==> src/rtl/avalon_mm_pwm_fade_sequencer.sv <==
// avalon_mm_pwm_fade_sequencer
//
// Purpose: autonomous duty-cycle fader for a 4-channel Avalon-MM PWM block.
// The CPU programs a per-channel target duty, a shared step and a shared tick
// interval through the slave port. On every tick each channel's current duty
// moves one step toward its target without overshoot or wrap. Every changed
// value is pushed into the PWM comparison register (PWM_CMP_BASE + channel)
// through the master port, with channels served round-robin.
//
// Ports:
//   clk, reset        single clock, synchronous active-high reset
//   s_address/s_read/s_readdata/s_write/s_writedata
//                     Avalon-MM slave, no waitrequest, read data registered
//                     (valid the cycle after s_read)
//   m_address/m_write/m_writedata/m_waitrequest
//                     Avalon-MM master (write only) into the PWM register map
//   irq               ramp-complete interrupt, level, active-high
//
// Slave map: 0-3 TARGET1-4, 4 STEP, 5 INTERVAL, 6 CTRL (b0 enable, b1 irq_en,
//   b2 write-1 clears irq_pending), 7 STATUS (b3:0 busy, b4 irq_pending),
//   8-11 CUR1-4.
//
// Build option: define PWM_FADE_IRQ_EN to include the completion interrupt
// (irq_pending, CTRL b1/b2, STATUS b4). Without it irq is tied low and those
// bits read 0.
module avalon_mm_pwm_fade_sequencer #(
    parameter int DUTY_W       = 16,
    parameter int TICK_W       = 16,
    parameter int PWM_CMP_BASE = 4
) (
    input  logic              clk,
    input  logic              reset,
    input  logic [3:0]        s_address,
    input  logic              s_read,
    output logic [15:0]       s_readdata,
    input  logic              s_write,
    input  logic [15:0]       s_writedata,
    output logic [3:0]        m_address,
    output logic              m_write,
    output logic [DUTY_W-1:0] m_writedata,
    input  logic              m_waitrequest,
    output logic              irq
);

    typedef enum logic {
        S_IDLE  = 1'b0,
        S_ISSUE = 1'b1
    } state_t;

    logic [DUTY_W-1:0] r_target [4];
    logic [DUTY_W-1:0] r_cur    [4];
    logic [DUTY_W-1:0] r_step;
    logic [TICK_W-1:0] r_interval;
    logic              r_enable;
    logic [TICK_W-1:0] r_tick_cnt;
    logic [3:0]        r_dirty;
    logic [1:0]        r_rr_ptr;
    logic [1:0]        r_ch;
    logic [3:0]        r_m_address;
    logic              r_m_write;
    logic [DUTY_W-1:0] r_m_writedata;
    logic [15:0]       r_readdata;
    state_t            r_state;

    state_t            w_state_next;
    logic              w_tick;
    logic              w_launch;
    logic              w_accept;
    logic              w_sel_valid;
    logic [1:0]        w_sel_ch;
    logic [DUTY_W-1:0] w_cur_next [4];
    logic [3:0]        w_changed;
    logic [3:0]        w_busy;
    logic [3:0]        w_dirty_next;
    logic [15:0]       w_rdata;
    logic              w_irq_pending;
    logic              w_irq_en;

    // One ramp step toward tgt. The extra MSB keeps the sum/difference from
    // wrapping, so large steps clamp to the target instead of overshooting.
    function automatic logic [DUTY_W-1:0] ramp_toward(
        input logic [DUTY_W-1:0] cur,
        input logic [DUTY_W-1:0] tgt,
        input logic [DUTY_W-1:0] step
    );
        logic [DUTY_W:0]   sum;
        logic [DUTY_W:0]   dif;
        logic [DUTY_W-1:0] res;
        sum = {1'b0, cur} + {1'b0, step};
        dif = {1'b0, cur} - {1'b0, step};
        res = cur;
        if (cur < tgt) begin
            if (sum >= {1'b0, tgt}) res = tgt;
            else                    res = sum[DUTY_W-1:0];
        end else if (cur > tgt) begin
            if (dif[DUTY_W] || (dif[DUTY_W-1:0] <= tgt)) res = tgt;
            else                                         res = dif[DUTY_W-1:0];
        end
        return res;
    endfunction

    // ---------------- tick generator ----------------
    // >= rather than == so that lowering INTERVAL below the running count
    // wraps at once instead of running through the whole counter range.
    assign w_tick = r_enable && (r_tick_cnt >= r_interval);

    always_ff @(posedge clk) begin
        if (reset) begin
            r_tick_cnt <= '0;
        end else if (!r_enable || w_tick) begin
            r_tick_cnt <= '0;
        end else begin
            r_tick_cnt <= r_tick_cnt + 1'b1;
        end
    end

    // ---------------- ramp datapath ----------------
    always_comb begin
        for (int i = 0; i < 4; i++) begin
            w_cur_next[i] = r_cur[i];
            if (w_tick) w_cur_next[i] = ramp_toward(r_cur[i], r_target[i], r_step);
            w_changed[i] = (w_cur_next[i] != r_cur[i]);
            w_busy[i]    = (r_cur[i] != r_target[i]);
        end
    end

    always_ff @(posedge clk) begin
        if (reset) begin
            for (int i = 0; i < 4; i++) r_cur[i] <= '0;
        end else begin
            for (int i = 0; i < 4; i++) r_cur[i] <= w_cur_next[i];
        end
    end

    // ---------------- round-robin channel select ----------------
    // Search starts just after the last served channel; the served channel
    // itself is checked last.
    always_comb begin
        logic [1:0] w_idx;
        w_sel_valid = 1'b0;
        w_sel_ch    = r_rr_ptr;
        w_idx       = r_rr_ptr;
        for (int k = 1; k <= 4; k++) begin
            w_idx = r_rr_ptr + 2'(k);
            if (!w_sel_valid && r_dirty[w_idx]) begin
                w_sel_valid = 1'b1;
                w_sel_ch    = w_idx;
            end
        end
    end

    // ---------------- scheduler FSM ----------------
    always_ff @(posedge clk) begin
        if (reset) r_state <= S_IDLE;
        else       r_state <= w_state_next;
    end

    always_comb begin
        w_state_next = r_state;
        w_launch     = 1'b0;
        w_accept     = 1'b0;
        case (r_state)
            S_IDLE: begin
                if (r_enable && w_sel_valid) begin
                    w_state_next = S_ISSUE;
                    w_launch     = 1'b1;
                end
            end
            S_ISSUE: begin
                // Enable is deliberately ignored here: a started write always completes.
                if (!m_waitrequest) begin
                    w_state_next = S_IDLE;
                    w_accept     = 1'b1;
                end
            end
            default: w_state_next = S_IDLE;
        endcase
    end

    // A channel stays dirty if its value moved after being latched; a tick on
    // the acceptance edge also wins over the clear.
    always_comb begin
        w_dirty_next = r_dirty;
        if (w_accept && (r_cur[r_ch] == r_m_writedata)) w_dirty_next[r_ch] = 1'b0;
        w_dirty_next = w_dirty_next | w_changed;
    end

    always_ff @(posedge clk) begin
        if (reset) r_dirty <= '0;
        else       r_dirty <= w_dirty_next;
    end

    // ---------------- master port registers ----------------
    always_ff @(posedge clk) begin
        if (reset) begin
            r_m_write     <= 1'b0;
            r_m_address   <= '0;
            r_m_writedata <= '0;
            r_ch          <= '0;
            r_rr_ptr      <= '0;
        end else if (w_launch) begin
            r_m_write     <= 1'b1;
            r_m_address   <= 4'(PWM_CMP_BASE) + {2'b00, w_sel_ch};
            r_m_writedata <= r_cur[w_sel_ch];
            r_ch          <= w_sel_ch;
        end else if (w_accept) begin
            r_m_write     <= 1'b0;
            r_rr_ptr      <= r_ch;
        end
    end

    assign m_write     = r_m_write;
    assign m_address   = r_m_address;
    assign m_writedata = r_m_writedata;

    // ---------------- slave register writes ----------------
    always_ff @(posedge clk) begin
        if (reset) begin
            for (int i = 0; i < 4; i++) r_target[i] <= '0;
            r_step     <= DUTY_W'(1);
            r_interval <= '1;
            r_enable   <= 1'b0;
        end else if (s_write) begin
            case (s_address)
                4'd0, 4'd1, 4'd2, 4'd3: r_target[s_address[1:0]] <= s_writedata[DUTY_W-1:0];
                4'd4:                   r_step                   <= s_writedata[DUTY_W-1:0];
                4'd5:                   r_interval               <= s_writedata[TICK_W-1:0];
                4'd6:                   r_enable                 <= s_writedata[0];
                default: ;
            endcase
        end
    end

    // ---------------- completion interrupt ----------------
`ifdef PWM_FADE_IRQ_EN
    logic r_irq_en;
    logic r_irq_pending;
    logic r_done_prev;
    logic w_done;

    assign w_done = (w_busy == 4'd0) && (r_dirty == 4'd0) && (r_state == S_IDLE);

    // r_done_prev resets high so the idle state right after reset is not
    // mistaken for a ramp finishing.
    always_ff @(posedge clk) begin
        if (reset) begin
            r_irq_en      <= 1'b0;
            r_irq_pending <= 1'b0;
            r_done_prev   <= 1'b1;
        end else begin
            r_done_prev <= w_done;
            if (s_write && (s_address == 4'd6)) r_irq_en <= s_writedata[1];
            if (w_done && !r_done_prev) begin
                r_irq_pending <= 1'b1;
            end else if (s_write && (s_address == 4'd6) && s_writedata[2]) begin
                r_irq_pending <= 1'b0;
            end
        end
    end

    assign w_irq_pending = r_irq_pending;
    assign w_irq_en      = r_irq_en;
    assign irq           = r_irq_pending & r_irq_en;
`else
    assign w_irq_pending = 1'b0;
    assign w_irq_en      = 1'b0;
    assign irq           = 1'b0;
`endif

    // ---------------- slave readback ----------------
    always_comb begin
        w_rdata = '0;
        case (s_address)
            4'd0, 4'd1, 4'd2, 4'd3: w_rdata = 16'(r_target[s_address[1:0]]);
            4'd4:                   w_rdata = 16'(r_step);
            4'd5:                   w_rdata = 16'(r_interval);
            4'd6:                   w_rdata = {13'd0, 1'b0, w_irq_en, r_enable};
            4'd7:                   w_rdata = {11'd0, w_irq_pending, w_busy};
            4'd8, 4'd9, 4'd10, 4'd11: w_rdata = 16'(r_cur[s_address[1:0]]);
            default:                w_rdata = '0;
        endcase
    end

    always_ff @(posedge clk) begin
        if (reset)       r_readdata <= '0;
        else if (s_read) r_readdata <= w_rdata;
    end

    assign s_readdata = r_readdata;

endmodule
==> config.mk <==
export PLATFORM = asap7
export DESIGN_NAME = avalon_mm_pwm_fade_sequencer
export DESIGN_NICKNAME = d
export VERILOG_FILES = /design/src/rtl/avalon_mm_pwm_fade_sequencer.sv
export SDC_FILE = /design/constraint.sdc
export NUM_CORES = 1
export LEC_CHECK = 0
export ABC_CLOCK_PERIOD_IN_PS = 2740
export BUFFER_PORTS_ARGS = -buffer_cell BUFx3_ASAP7_75t_R
export CAP_MARGIN = 15
export CELL_PAD_IN_SITES_DETAIL_PLACEMENT = 0
export CELL_PAD_IN_SITES_GLOBAL_PLACEMENT = 1
export CORE_ASPECT_RATIO = 1.75
export CORE_MARGIN = 1.5
export CORE_UTILIZATION = 55
export CORNER = WC
export CTS_CLUSTER_SIZE = 25
export DETAILED_ROUTE_END_ITERATION = 7
export PLACE_DENSITY = 0.88
export REMOVE_ABC_BUFFERS = 1
export SLEW_MARGIN = 30
export SYNTH_ARGS = -nofsm -noshare
export SYNTH_HDL_FRONTEND = slang
export SYNTH_SLANG_ARGS = --single-unit
export TNS_END_PERCENT = 50
==> constraint.sdc <==
# times in ps, capacitances in fF
create_clock -name clk -period 2740 [get_ports clk]
set_input_delay 137 -clock clk [delete_from_list [all_inputs] [get_ports clk]]
set_output_delay 137 -clock clk [all_outputs]
set_load 0.5 [all_outputs]
Word-level counts from Yosys, hierarchy flattened
Memory sizes are Yosys's and may differ from the RTL's. A register that Yosys moved wholly into a read port is not among the register bits. Cells that the tools add are included.

Output and inout bits: 38. Register bits after elaboration: 79. Bits in writable memories: 128. Memories kept: 2. Input bits: 25.

Bitwise operators: 9. Eq/ne operators: 20. Multiplexer cells: 64. $add $sub $neg: 13. Magnitude comparators: 23. Reduce and logical (&&, ||, !) cells: 26.

Memory list: r_cur (words 4, width 16, rd ports 7, clocked after memory_dff 2, wr ports 4, RTL line 51) `logic [DUTY_W-1:0] r_cur [4];`; r_target (words 4, width 16, rd ports 5, clocked after memory_dff 0, wr ports 4, RTL line 50) `logic [DUTY_W-1:0] r_target [4];`.

Operators by type and width (count): 16-bit 2-to-1 mux (25); 16-bit != test (8); 16-bit case mux with 6 select lines (1); 16-bit by 16-bit adder with 17-bit output (4); 17-bit by 16-bit >= comparator with 1-bit output (4); 16-bit by 16-bit subtractor with 17-bit output (4); 16-bit > comparator (4); 16-bit <= comparator (4); 16-bit less-than comparator (4); 1-bit 2-to-1 mux (24); 16-bit by 1-bit adder with 16-bit output, second input constant (1); 16-bit equality test (1); 4-bit by 3-bit equality test with 1-bit output, second input constant (4); 4-bit equality test, second input constant (4); 16-bit >= comparator (1); 16-bit OR reduction (1); 2-bit by 3-bit less-than comparator with 1-bit output, second input constant (5); 2-bit 2-to-1 mux (7); 1-bit binary-select mux with 2-bit select (4); 4-bit by 2-bit equality test with 1-bit output, second input constant (2); 2-bit AND reduction (4); 4-bit OR reduction (2); 1-bit logical AND (7); 1-bit logical OR (5); 17 further kinds (25).

Depth between registers and ports, before layout
Gate-level depths: netlist of the first run.

Depth in word-level cells: 18. Mapped depth: 29.

Worst setup path after synthesis of the first run
Ideal clock, no wire load.

Kind: register to register. From: register r_step[1]. To: register r_dirty[0]. Library setup time: 9.8 ps. Data required time: 2730.2 ps. Buffers on the path: 1. Arrival: 1322.7 ps. Stages on the path, launching flop included: 21. Setup slack: 1407.4 ps. Path through: DFFHQNx1 -> INVx2 -> OA211x2 -> AOI211x1 -> AO21x1 -> AO221x1 -> AO22x1 -> MAJx2 -> MAJx2 -> FAx1 -> XOR2x2 -> OR4x1 -> AO221x1 -> BUFx2 -> AO21x2 -> OR4x1 -> AND5x1 -> AO222x2 -> OR5x1 -> OR4x1 -> OA31x2.

Word-level cells in the longest chain between the ends: 9. Elaborated cells on any way between the ends: 12. Classes of those cells: 2 x add/sub; 2 x order compare; 1 x eq/ne; 5 x mux; 1 x bitwise; 1 x reduce/logical.

RTL lines: from (decl) (RTL line 52) `logic [DUTY_W-1:0] r_step;`; from (signal assigned) (RTL line 226) `4'd4: r_step <= s_writedata[DUTY_W-1:0];`; 16-bit by 16-bit subtractor with 17-bit output (RTL line 90) `dif = {1'b0, cur} - {1'b0, step};`; 16-bit <= comparator (RTL line 96) `if (dif[DUTY_W] || (dif[DUTY_W-1:0] <= tgt)) res = tgt;`; 1-bit logical OR (RTL line 96); 16-bit 2-to-1 mux (RTL line 96); 16-bit 2-to-1 mux (RTL line 95) `end else if (cur > tgt) begin`; 16-bit 2-to-1 mux * (RTL line 92) `if (cur < tgt) begin`; 16-bit 2-to-1 mux * (RTL line 121) `if (w_tick) w_cur_next[i] = ramp_toward(r_cur[i], r_target[i], r_step);`; 16-bit != test * (RTL line 122) `w_changed[i] = (w_cur_next[i] != r_cur[i]);`; 4-bit OR * (RTL line 185) `w_dirty_next = w_dirty_next | w_changed;`; to (signal assigned) (RTL line 190) `else r_dirty <= w_dirty_next;`; to (decl) (RTL line 56) `logic [3:0] r_dirty;`.

Mark *: on every way between the ends. The rest lies on a longest branch, timed or not. A chain may end at the register's enable or synchronous reset.

Final worst setup path of the first run
From: register r_step[6]. To: register r_dirty[3].

The elaborated chain is that of the path after synthesis.

==> results.md, run 1 <==
* Post-route clock skew at 12.6 ps
* Placeable core region at about 810 um2
* Leading area contributor after synthesis: DFFHQNx1
* Mapped Cells at 3885
* Number of optimization iterations in the first detailed-route pass at 5
* Routed WL at 15400 um
* Proportion of power drawn by flip-flops and latches at between 30% and 40%
* Effective utilization at floorplan at a little under three fifths
* Capturing element type of the critical path: flop
* Post_cts resized at 0
* Number of max-cap violations at 0
* Largest cells by area after synthesis: DFFHQNx1 (14%), XNOR2x2 (7.3%), OA211x2 (6.7%)
* Worst-case reg-to-reg path depth at 25
* M4 wirelength from detailed routing at 2050 um
* Yosys top cell area share at between 10% and 20%
* Switching power share of the total at between 30 and 40%
* Sum Neg Setup Slack at 0 ps
* Most frequent standard cell in the layout excluding fill and tap cells: NAND2x1
* Fraction of layout instances using a drive strength above 1 at approximately two fifths
* Cell Count Post-Placement at approximately 3900
* Cell area after synthesis at around 450 um2
* Clock network latency to the later pin of the worst-skew pair at roughly 130 ps
* IO Pins at 63
* Via count of the first global-routing pass at about 33000
* Maximum fanout along the worst path at 19
* Core Util, Final at between 50% and 60%
* Maximum achievable frequency at 646 MHz
* Worst EP arrival at ~1700 ps
* Routed via count at 38970
* Commonest cells after routing, fill and taps aside: NAND2x1 (326), INVx1 (269), OA211x2 (257)
* Global Route Usage Sum at around 17%
* Worst voltage drop across the vdd grid at approximately 0.46 mV
* Clock group share of total power at 31.7%
* Max clock buf depth at 3
* Data required time at the worst endpoint at between 2000 and 3000 ps
* # clock sinks at approximately 220
* Final-report setup violation count at 0
* CTS H-tree lvls at 1
* Timing startpoint of the critical path: r_step[6]$_SDFFE_PP0P_
* Height of the die at roughly 41 um
* Avg WL per Cell at 3.87 um
* RSZ-0062 raised after global routing: false
* Setup CP Type: flop to flop
* Cts bufs inserted at 15
* Leakage power total at just under 7000 nW
* Clock-pin slew reported for the worst setup and hold paths after clock tree synthesis at between 20 and 30 ps
* Number of register bits inferred by synthesis at approximately 220
* Maximum number of pins on one net before global-route repair at roughly 70
* Num rows at about 140
* Nets@finish at about 3700
* Estimated wirelength of the detail-placed design at between 10000 and 15000 um
* Flop2flop setup slack at 1191 ps
* DRC violation total after the first TritonRoute iteration at about 980
* Number of hold-slack violations in the final timing report at 0
* Max-slew violation count at 0
* Via density per instance at approximately 9.8
* Warnings from Yosys at 1
* Signed area change from the synthesized netlist to the final layout at 0.476%
* Count of nets left with antenna violations after detail routing at 0
* Number of buffers inserted by hold repair at cts at 0
* Worst R2R Start: r_step[6]$_SDFFE_PP0P_
* Horizontal die dimension at roughly 25 um
* Worst max-slew margin expressed relative to the limit at 28.1%
* Run status: finished clean
* Sequential-to-total area share from yosys stat at 14.4%
* Syn_area_per_cell at between 0.1 and 0.15 um2
* Final cell count without fillers at slightly below 4000
* Weighted congestion reported at the end of routability-driven placement at a little under 0.7
* Root buffer selected by CTS: BUFx8
* Remaining global-route overflow at 0
* Diode count at 0
* Power share of the combinational group at between 30% and 40%
* Reg-to-reg endpoint: r_dirty[3]$_SDFF_PP0_
* Clock tree from TritonCTS: built
* Startpoint type of the worst setup path: flop
* Number of port buffers at 60
* M3 wire len at between 7000 and 8000 um
* Power density normalized to cell area at 505 nW/um2
* Unique masters post-synth at 50
* Number of post-CTS setup repair buffers at 0
* Type of the most critical hold path: primary input to flop
* Switching power at about 0.074 mW
* Area of the die at about 1000 um2
* Share of the clock period used by the worst path at roughly 57%
* Length of routed wiring on M2 at 4170 um
* Crit path to: r_dirty[3]$_SDFF_PP0_
* Slew at the pin closest to its max-slew limit at about 230 ps
* Internal power consumption at about 0.15 mW
* Time the final worst path needs with I/O delays and setup at between 1500 and 2000 ps
* Global-route wire length before repair at between 20000 and 25000 um
* Count of unresolved DRC violations after routing at 0
[metal layers]
layer / part of all wire [%] / track usage (%) / up-vias
M7: 0.35 / 0.533 / -
M6: 0.046 / 0.0122 / 8
M5: 7.6 / 8.11 / 14
M4: 13 / 4.21 / 569
M3: 51 / 38.5 / 3532
M2: 27 / 32.6 / 21323
M1: - / - / 13524
[registers in the layout, summed over array words and instances (netlist names), named ones only]
| signal | cells |
|---|---|
| r_step | 16 |
| r_interval | 16 |
| r_target | 64 |
| r_state | 1 |
| m_write | 1 |
| r_ch | 1 |
| r_enable | 1 |
| r_cur | 64 |
| r_dirty | 4 |
| r_tick_cnt | 16 |
| m_writedata | 16 |
| m_address | 2 |
| s_readdata | 16 |
| r_rr_ptr | 2 |
[how the worst min path moves through the flow]
stage	startpoint	to	slack (ps)	cells after the start
floorplan	r_tick_cnt[10]$_SDFF_PP0_	r_tick_cnt[10]$_SDFF_PP0_	99	2
global placement	r_cur[1][10]$_SDFF_PP0_	r_cur[1][10]$_SDFF_PP0_	93	1
detailed placement	r_cur[1][10]$_SDFF_PP0_	r_cur[1][10]$_SDFF_PP0_	92	1
CTS	s_writedata[8]	r_target[0][8]$_SDFFCE_PN0P_	64	2
global route	s_writedata[10]	r_target[0][10]$_SDFFCE_PN0P_	62	2
finish	s_writedata[8]	r_target[0][8]$_SDFFCE_PN0P_	68	2
[synth_stat cells, drive strengths merged]
library cell,n
OA33,4
NAND3,26
OA31,25
AO211,21
MAJ,100
AO221,65
AO21,240
AND3,115
OR3,182
XNOR2,211
OA221,7
AOI221,7
AO31,18
OR2,89
OA22,23
AO32,34
OR4,66
AND2,242
AOI21,45
DFFHQN,222
NOR2,121
AO22,87
AO33,2
AND5,17
TIELO,1
BUF,385
OAI22,29
AOI211,62
OA21,216
NAND2,326
AO222,6
OA211,257
OR5,26
OAI21,104
AND4,58
FA,15
XOR2,91
OA222,14
AOI22,23
INV,277
NOR3,26
[area by class of cell]
type,instances,area [um2]
Fill cell,4511,358
Multi-Input combinational cell,3000,344
Sequential cell,222,64.9
Timing Repair Buffer,169,15.7
Inverter,277,12.3
Tap cell,278,8.11
Clock buffer,21,6.40
Clock inverter,4,0.962
Tie cell,2,0.0875
[cell families after synthesis]
kind of cell	Yosys count	share of synthesized area, %
AND/OR/NAND/NOR	1294	26.7
AO/OA/AOI/OAI	1289	35.3
buffers and inverters	662	9.22
XOR/XNOR	302	10.8
flip-flops	222	14.4
adder cells (fa/ha/maj)	115	3.59
other	1	0.00971
[stage by stage]
| step | worst slack [ps] | cell area, um2 | hold slack, ps | total power, mW |
|---|---|---|---|---|
| floorplan | 1243 | 421 | 99.4 | 0.141 |
| global placement | 1237 | 441 | 93.1 | 0.156 |
| detailed placement | 1221 | 442 | 92.3 | 0.156 |
| CTS | 1210 | 449 | 64.2 | 0.226 |
| global route | 1147 | 452 | 61.8 | 0.232 |
| finish | 1191 | 452 | 67.8 | 0.229 |
[critical path, cell delays in order (launching register included)]
cell,delay (ps)
DFFHQNx2,141
BUFx2,84
XNOR2x1,91
AND2x2,64
AO32x1,58
AOI21x1,38
OA31x2,59
MAJx2,37
MAJx2,39
FAx1,27
INVx1,31
FAx1,140
XOR2x2,80
AND2x2,40
NAND2x1,17
OAI21x1,23
AO31x2,40
AOI211x1,15
BUFx2,69
NOR2x2,88
AOI211x1,68
OA211x2,61
OR4x1,56
OR3x1,46
OR5x1,66
OA31x2,40
[power by group through the flow]
stage	registers, mW	logic (mW)	clock network (mW)
3_5_place_dp	0.0823	0.0739	0
4_1_cts	0.0798	0.0741	0.0720
5_1_grt	0.0797	0.0779	0.0743
6_report	0.0798	0.0763	0.0726
3_3_place_gp	0.0823	0.0736	0
2_1_floorplan	0.0822	0.0584	0
No activity file was read; power rests on OpenSTA's default activity.
==> run 2, diff against run 1 <==
--- a/config.mk
+++ b/config.mk
@@ -5,18 +5,18 @@
 export SDC_FILE = /design/constraint.sdc
 export NUM_CORES = 1
 export LEC_CHECK = 0
-export ABC_CLOCK_PERIOD_IN_PS = 2740
+export ABC_CLOCK_PERIOD_IN_PS = 1595
 export BUFFER_PORTS_ARGS = -buffer_cell BUFx3_ASAP7_75t_R
 export CAP_MARGIN = 15
 export CELL_PAD_IN_SITES_DETAIL_PLACEMENT = 0
 export CELL_PAD_IN_SITES_GLOBAL_PLACEMENT = 1
 export CORE_ASPECT_RATIO = 1.75
 export CORE_MARGIN = 1.5
-export CORE_UTILIZATION = 55
+export CORE_UTILIZATION = 51
 export CORNER = WC
 export CTS_CLUSTER_SIZE = 25
 export DETAILED_ROUTE_END_ITERATION = 7
-export PLACE_DENSITY = 0.88
+export PLACE_DENSITY = 0.83
 export REMOVE_ABC_BUFFERS = 1
 export SLEW_MARGIN = 30
 export SYNTH_ARGS = -nofsm -noshare
==> constraint.sdc (replaced) <==
# times in ps, capacitances in fF
create_clock -name clk -period 1595 [get_ports clk]
set_input_delay 79.75 -clock clk [delete_from_list [all_inputs] [get_ports clk]]
set_output_delay 79.75 -clock clk [all_outputs]
set_load 0.5 [all_outputs]
==> run 2 against run 1 <==
Compared with the run above:
- clock power rose by 49%
- clock skew rose by 0.38 ps
- critical path depth fell by 4
- sequential cell count did not move
- clock-buffer cell count fell by 4
- hold slack got worse by 59 ps
- via count rose by 1.3%
- wire length rose by 4.5%
- power rose by 64%
- register-to-register slack got worse by 1100 ps
- critical path type unchanged
- highest routed layer unchanged
==> results.md, run 2 (synthesis results as in run 1) <==
* Power density normalized to cell area at 825 nW/um2 (+63%)
* Maximum fanout along the worst path at 17 (-2)
* Clock-pin slew reported for the worst setup and hold paths after clock tree synthesis at 27 ps (about the same)
* Avg WL per Cell at 3.99 um (+3.3%)
* Commonest cells after routing, fill and taps aside: NAND2x1 (326), INVx1 (269), OA211x2 (257)
* Fraction of layout instances using a drive strength above 1 at 42.1% (+0.55 points)
* IO Pins at 63 (unchanged)
* Post-route clock skew at 13.0 ps (+0.380 ps)
* Share of the clock period used by the worst path at 94.0% (+37 points)
* CTS H-tree lvls at 1 (unchanged)
* Clock group share of total power at 28.8% (-2.9 points)
* Weighted congestion reported at the end of routability-driven placement at 0.696 (+1.8%)
* Max-slew violation count at 0 (unchanged)
* Time the final worst path needs with I/O delays and setup at 1500 ps (-49.5 ps)
* Diode count at 0 (unchanged)
* Routed via count at 39461 (+1.3%)
* Global-route wire length before repair at 22000 um (+3.4%)
* Post_cts resized at 0 (unchanged)
* DRC violation total after the first TritonRoute iteration at 1096 (+12%)
* # clock sinks at 222 (unchanged)
* Placeable core region at 877 um2 (+8.2%)
* Slowest cell on crit path: DFFHQNx2
* Capturing element type of the critical path: flop
* Number of hold-slack violations in the final timing report at 0 (unchanged)
* Routed WL at 16100 um (+4.5%)
* Height of the die at 42.3 um (+3.6%)
* Type of the most critical hold path: primary input to flop
* Cts bufs inserted at 15 (unchanged)
* Power share of the combinational group at 34.6% (+1.2 points)
* Maximum number of pins on one net before global-route repair at 62 (-14%)
* Clock tree from TritonCTS: built
* Fill cell instance count of the final layout at 4899 (+8.6%)
* Proportion of power drawn by flip-flops and latches at 36.6% (+1.7 points)
* Switching power at 0.129 mW (+74%)
* Number of buffers inserted by hold repair at cts at 0 (unchanged)
* Maximum achievable frequency at 667 MHz (+3.3%)
* Number of post-CTS setup repair buffers at 0 (unchanged)
* Remaining global-route overflow at 0 (unchanged)
* Core Util, Final at 51.7% (-4.1 points)
* Leakage power total at 6800 nW (+0.13%)
* Global Route Usage Sum at 17.0% (-0.27 points)
* Sum Neg Setup Slack at 0 ps (unchanged)
* Via density per instance at 9.82 (about the same)
* Estimated wirelength of the detail-placed design at 12500 um (+6.1%)
* Setup CP Type: flop to flop
* Effective utilization at floorplan at 51.3% (-4.2 points)
* Worst voltage drop across the vdd grid at 0.642 mV (+40%)
* Switching power share of the total at 34.4% (+2.1 points)
* Root buffer selected by CTS: BUFx8
* Via count of the first global-routing pass at 33256 (+0.29%)
* Signed area change from the synthesized netlist to the final layout at 0.722%
* Startpoint type of the worst setup path: flop
* Count of unresolved DRC violations after routing at 0 (unchanged)
* Num rows at 145 (+4.3%)
* Most frequent standard cell in the layout excluding fill and tap cells: NAND2x1
* Count of nets left with antenna violations after detail routing at 0 (unchanged)
* Worst EP arrival at 1614 ps (-47 ps)
* Final worst hold slack at 8.91 ps (-58.9 ps)
* Internal power consumption at 0.238 mW (+61%)
* Run status: finished clean
* RSZ-0062 raised after global routing: false
* Cell chain of the critical path: BUFx2 > AO22x1 > AO32x1 > AO21x1 > AO221x1 > AO22x1 > MAJx2 > MAJx2 > FAx1 > XOR2x2 > OR4x1 > AO221x1 > AOI21x1 > BUFx4f > BUFx3 > AND4x1 > NOR3x1 > AO222x2 > OR5x1 > OR4x1 > OA31x2
* Number of optimization iterations in the first detailed-route pass at 5 (unchanged)
* Horizontal die dimension at 25.5 um (+3.4%)
* Number of max-cap violations at 0 (unchanged)
* Final-report setup violation count at 0 (unchanged)
* Area of the die at 1080 um2 (+7.1%)
* Worst max-slew margin expressed relative to the limit at 31.0% (+2.9 points)
* Max clock buf depth at 3 (unchanged)
* Nets@finish at 3762 (+0.94%)
* Number of port buffers at 60 (unchanged)
* Slew at the pin closest to its max-slew limit at 221 ps (-9.17 ps)
* Data required time at the worst endpoint at 1710 ps (-1143 ps)
* Biggest registers after layout: r_cur (64), r_target (64)
* Clock network latency to the later pin of the worst-skew pair at 127 ps (about the same)
* Max incr delay on CP at 159 ps (+18 ps)
==> run 2: changes by cell type in the layout (fill, tap and decap cells not counted) <==
cell,change
BUFx3,+1
BUFx2,+34
BUFx24,-4
BUFx16f,-4
CKINVDCx8,+1
BUFx12f,+2
INVx5,+3
INVx6,+2
BUFx10,+2
INVx13,-1
CKINVDCx6p67,-1
==> run 2: final cells by class <==
cell class                 count  area, um2  area share (%)
multi-input combinational   3000        344            75.8
sequential                   222       64.9            14.3
timing repair buffer         204       17.8            3.92
inverter                     277       12.3            2.70
tap                          290       8.46            1.86
clock buffer                  17       4.78            1.05
clock inverter                 8       1.25           0.276
tie                            2     0.0875          0.0193
==> run 2: power by group through the flow <==
stage | Combinational, mW | Sequential, mW | Clock, mW
after floorplan | 0.0962 | 0.141 | 0
after global placement | 0.124 | 0.141 | 0
after detailed placement | 0.124 | 0.141 | 0
after CTS | 0.125 | 0.137 | 0.107
after global routing | 0.132 | 0.137 | 0.110
final | 0.129 | 0.137 | 0.108
==> run 2: critical path: cells and delay by family, from the launching register on <==
family / cells / cell delay (ps)
flip-flops: 1 / 159
buffers and inverters: 3 / 178
AND/OR/NAND/NOR: 5 / 287
AO/OA/AOI/OAI: 9 / 534
XOR/XNOR: 1 / 70
adder cells (fa/ha/maj): 3 / 251
==> run 2: path summary, 6_finish.rpt <==
check | startpoint | end | slack (ps) | depth (start not counted)
worst max-delay path | r_step[6]$_SDFFE_PP0P_ | r_dirty[0]$_SDFF_PP0_ | 95 | 21
worst min register to register | m_address[2]$_SDFFE_PP0P_ | m_address[2]$_SDFFE_PP0P_ | 102 | 2
worst min-delay path | s_writedata[8] | r_target[0][8]$_SDFFCE_PN0P_ | 9 | 2
worst max register to register | r_step[6]$_SDFFE_PP0P_ | r_dirty[0]$_SDFF_PP0_ | 95 | 21
==> run 2: stage by stage <==
stage	power (mW)	area, um2	worst slack, ps	instances
global route	0.379	454	83.3	4020
global placement	0.265	444	151	3970
CTS	0.368	451	130	4005
finish	0.374	454	95.5	4020
detailed placement	0.266	445	142	3980
floorplan	0.237	421	98.0	3501
==> run 2: metal layers <==
metal | routed length (um) | part of all wire (%) | GRT usage [%] | vias up
M1 | - | - | - | 13597
M2 | 4430 | 28 | 31.8 | 21745
M3 | 8280 | 52 | 37.6 | 3551
M4 | 1960 | 12 | 3.84 | 546
M5 | 1330 | 8.3 | 8.95 | 12
M6 | 4 | 0.025 | 0 | 10
M7 | 49 | 0.31 | 0.453 | -
==> run 3, diff against run 2 <==
--- a/config.mk
+++ b/config.mk
@@ -12,11 +12,11 @@
 export CELL_PAD_IN_SITES_GLOBAL_PLACEMENT = 1
 export CORE_ASPECT_RATIO = 1.75
 export CORE_MARGIN = 1.5
-export CORE_UTILIZATION = 51
+export CORE_UTILIZATION = 40
 export CORNER = WC
 export CTS_CLUSTER_SIZE = 25
 export DETAILED_ROUTE_END_ITERATION = 7
-export PLACE_DENSITY = 0.83
+export PLACE_DENSITY = 0.68
 export REMOVE_ABC_BUFFERS = 1
 export SLEW_MARGIN = 30
 export SYNTH_ARGS = -nofsm -noshare
==> run 3 against run 2 <==
Compared with the run above:
- via count up 1.3%
- first-iteration DRC count decreased by 9.9%
- setup slack better by 46 ps
- clock skew shrank 1.5 ps
- largest cell class unchanged
==> results.md, run 3 (synthesis results as in run 1) <==
* Sum Neg Setup Slack at 0 ps (unchanged)
* Power density normalized to cell area at 880 nW/um2 (+6.7%)
* Post-route cell area at 462 um2 (+1.8%)
* Count of unresolved DRC violations after routing at 0 (unchanged)
* Routed via count at 39993 (+1.3%)
* Flop2flop setup slack at 141 ps (+46 ps)
* Number of optimization iterations in the first detailed-route pass at 5 (unchanged)
* Time the final worst path needs with I/O delays and setup at 1454 ps (-45.9 ps)
* Horizontal die dimension at 28.4 um (+11%)
* Clock network latency to the later pin of the worst-skew pair at 107 ps (-20 ps)
* Startpoint type of the worst setup path: flop
* Max-slew violation count at 0 (unchanged)
* Post-route clock skew at 11.4 ps (-1.54 ps)
* Most frequent standard cell in the layout excluding fill and tap cells: NAND2x1
* Height of the die at 47.4 um (+12%)
* Share of the clock period used by the worst path at 91.1% (-2.9 points)
* Fraction of layout instances using a drive strength above 1 at 42.7% (+0.51 points)
* Weighted congestion reported at the end of routability-driven placement at 0.682 (-2.0%)
* Gate family responsible for the most delay along the worst path: simple AND/OR/NAND/NOR gates
* Worst voltage drop across the vdd grid at 0.804 mV (+25%)
* Number of hold-slack violations in the final timing report at 0 (unchanged)
* Count of nets left with antenna violations after detail routing at 0 (unchanged)
* Worst max-slew margin expressed relative to the limit at 21.6% (-9.4 points)
* Maximum achievable frequency at 688 MHz (+3.2%)
* Max incr delay on CP at 149 ps (-11 ps)
* Via count of the first global-routing pass at 33217 (-0.12%)
* Maximum number of pins on one net before global-route repair at 59 (-4.8%)
* Post_cts resized at 0 (unchanged)
* Diode count at 0 (unchanged)
* Routed WL at 18100 um (+13%)
* Hold path startpoint: s_writedata[7]
* Nets@finish at 3792 (+0.80%)
* # clock sinks at 222 (unchanged)
* Leakage power total at 6920 nW (+1.8%)
* Maximum fanout along the worst path at 16 (-1)
* CTS H-tree lvls at 1 (unchanged)
* Cell chain of the critical path: BUFx2 > XNOR2x1 > AND4x1 > OA211x2 > OA21x2 > AO21x1 > INVx1 > MAJx2 > MAJx2 > FAx1 > INVx1 > FAx1 > XNOR2x2 > OR3x1 > OR3x1 > OAI21x1 > NAND2x1 > AND4x1 > AO221x1 > AO33x2 > OR4x1 > OR4x1 > OA31x2
* Global Route Usage Sum at 15.4% (-1.7 points)
* Number of post-CTS setup repair buffers at 0 (unchanged)
* Slew at the pin closest to its max-slew limit at 251 ps (+30.0 ps)
* Effective utilization at floorplan at 40.4% (-11 points)
* Root buffer selected by CTS: BUFx16f
* Cts bufs inserted at 15 (unchanged)
* Hold depth at 2 (unchanged)
* Remaining global-route overflow at 0 (unchanged)
* Clock-pin slew reported for the worst setup and hold paths after clock tree synthesis at 24 ps (-3 ps)
* Slowest cell on crit path: DFFHQNx2
* Capturing element type of the critical path: flop
* Number of port buffers at 60 (unchanged)
* Area of the die at 1340 um2 (+25%)
* Number of max-cap violations at 0 (unchanged)
* Worst R2R Start: r_step[6]$_SDFFE_PP0P_
* Type of the most critical hold path: primary input to flop
* Biggest registers after layout: r_cur (64), r_target (64)
* Global-route wire length before repair at 24100 um (+9.8%)
* Internal power consumption at 0.268 mW (+13%)
* Overall power of the completed layout at 0.406 mW (+8.6%)
* Worst-case reg-to-reg path depth at 23 (+9.5%)
* Clock group share of total power at 34.0% (+5.2 points)
* Reg-to-reg endpoint: r_dirty[1]$_SDFF_PP0_
* Worst EP arrival at 1549 ps (-66 ps)
* Signed area change from the synthesized netlist to the final layout at 2.50%
* Max clock buf depth at 3 (unchanged)
* RSZ-0062 raised after global routing: false
* Power share of the combinational group at 32.3% (-2.3 points)
* Estimated wirelength of the detail-placed design at 14300 um (+14%)
* Proportion of power drawn by flip-flops and latches at 33.7% (-2.9 points)
* End point of the worst hold path: r_target[1][7]$_SDFFCE_PN0P_
* Run status: finished clean
* Clock tree from TritonCTS: built
* Final-report setup violation count at 0 (unchanged)
* Switching power at 0.131 mW (+1.4%)
* Num rows at 163 (+12%)
* Commonest cells after routing, fill and taps aside: NAND2x1 (326), INVx1 (269), OA211x2 (257)
* Avg WL per Cell at 4.35 um (+8.9%)
* Via density per instance at 9.60 (-2.3%)
* Number of buffers inserted by hold repair at cts at 0 (unchanged)
* Post-placement cell area at 451 um2 (+1.3%)
* Switching power share of the total at 32.2% (-2.3 points)
* IO Pins at 63 (unchanged)
* Data required time at the worst endpoint at 1690 ps (-20 ps)
* DRC violation total after the first TritonRoute iteration at 987 (-9.9%)
* Number of buffers and inverters on the critical path at 3 (unchanged)
* Fill cell instance count of the final layout at 5984 (+22%)
* Placeable core region at 1110 um2 (+27%)
* Setup CP Type: flop to flop
[run 3: cell types whose count changed in the layout (fill, tap and decap cells not counted), moves of 2 or more]
cell and change:
BUFx10 -2, BUFx16f -8, BUFx2 +24, BUFx24 +14, BUFx3 +2, BUFx4f +6
BUFx8 -3, DFFHQNx1 -2, DFFHQNx2 +2, INVx6 -2
[run 3: worst max-delay path by stage]
stage / start / end / cells past startpoint
5_1_grt: r_step[5]$_SDFFE_PP0P_ / r_dirty[1]$_SDFF_PP0_ / 23
4_1_cts: r_step[6]$_SDFFE_PP0P_ / r_dirty[3]$_SDFF_PP0_ / 22
6_report: r_step[6]$_SDFFE_PP0P_ / r_dirty[1]$_SDFF_PP0_ / 23
3_3_place_gp: r_step[1]$_SDFFE_PP0P_ / r_dirty[3]$_SDFF_PP0_ / 25
3_5_place_dp: r_step[6]$_SDFFE_PP0P_ / r_dirty[3]$_SDFF_PP0_ / 22
2_1_floorplan: r_step[0]$_SDFFE_PP1P_ / r_dirty[3]$_SDFF_PP0_ / 26
[run 3: metrics by stage]
stage	instances	utilization, %	setup slack (ps)	hold slack (ps)
2_1_floorplan	3501	-	98.0	71.1
3_3_place_gp	4107	40.3	158	103
3_5_place_dp	4125	40.5	173	102
4_1_cts	4150	41.2	163	26.7
5_1_grt	4168	41.4	120	29.0
6_report	4168	41.4	141	31.2
[run 3: power groups by stage]
stage               combinational, mW  clock [mW]  sequential (mW)
global route                    0.134       0.141            0.137
global placement                0.127           0            0.141
finish                          0.131       0.138            0.137
detailed placement              0.127           0            0.141
floorplan                      0.0962           0            0.141
CTS                             0.128       0.138            0.137
[run 3: per-layer routing]
layer / GRT usage, % / vias up / wire length, um / part of all wire, %
M7: 0.151 / - / 20 / 0.11
M3: 35.7 / 2782 / 9820 / 54
M5: 8.20 / 6 / 1540 / 8.5
M1: - / 13657 / - / -
M2: 27.2 / 23015 / 5280 / 29
M6: 0.00464 / 2 / 3 / 0.017
M4: 2.59 / 531 / 1470 / 8.1
[run 3: layout make-up]
class | instances | area (um2) | share of cell area [%]
Clock buffer | 20 | 7.35 | 1.59
Tie cell | 2 | 0.0875 | 0.0190
Inverter | 277 | 12.3 | 2.66
Timing Repair Buffer | 234 | 20.4 | 4.41
Sequential cell | 222 | 64.9 | 14.1
Multi-Input combinational cell | 3000 | 344 | 74.5
Clock inverter | 5 | 0.671 | 0.145
Tap cell | 408 | 11.9 | 2.58
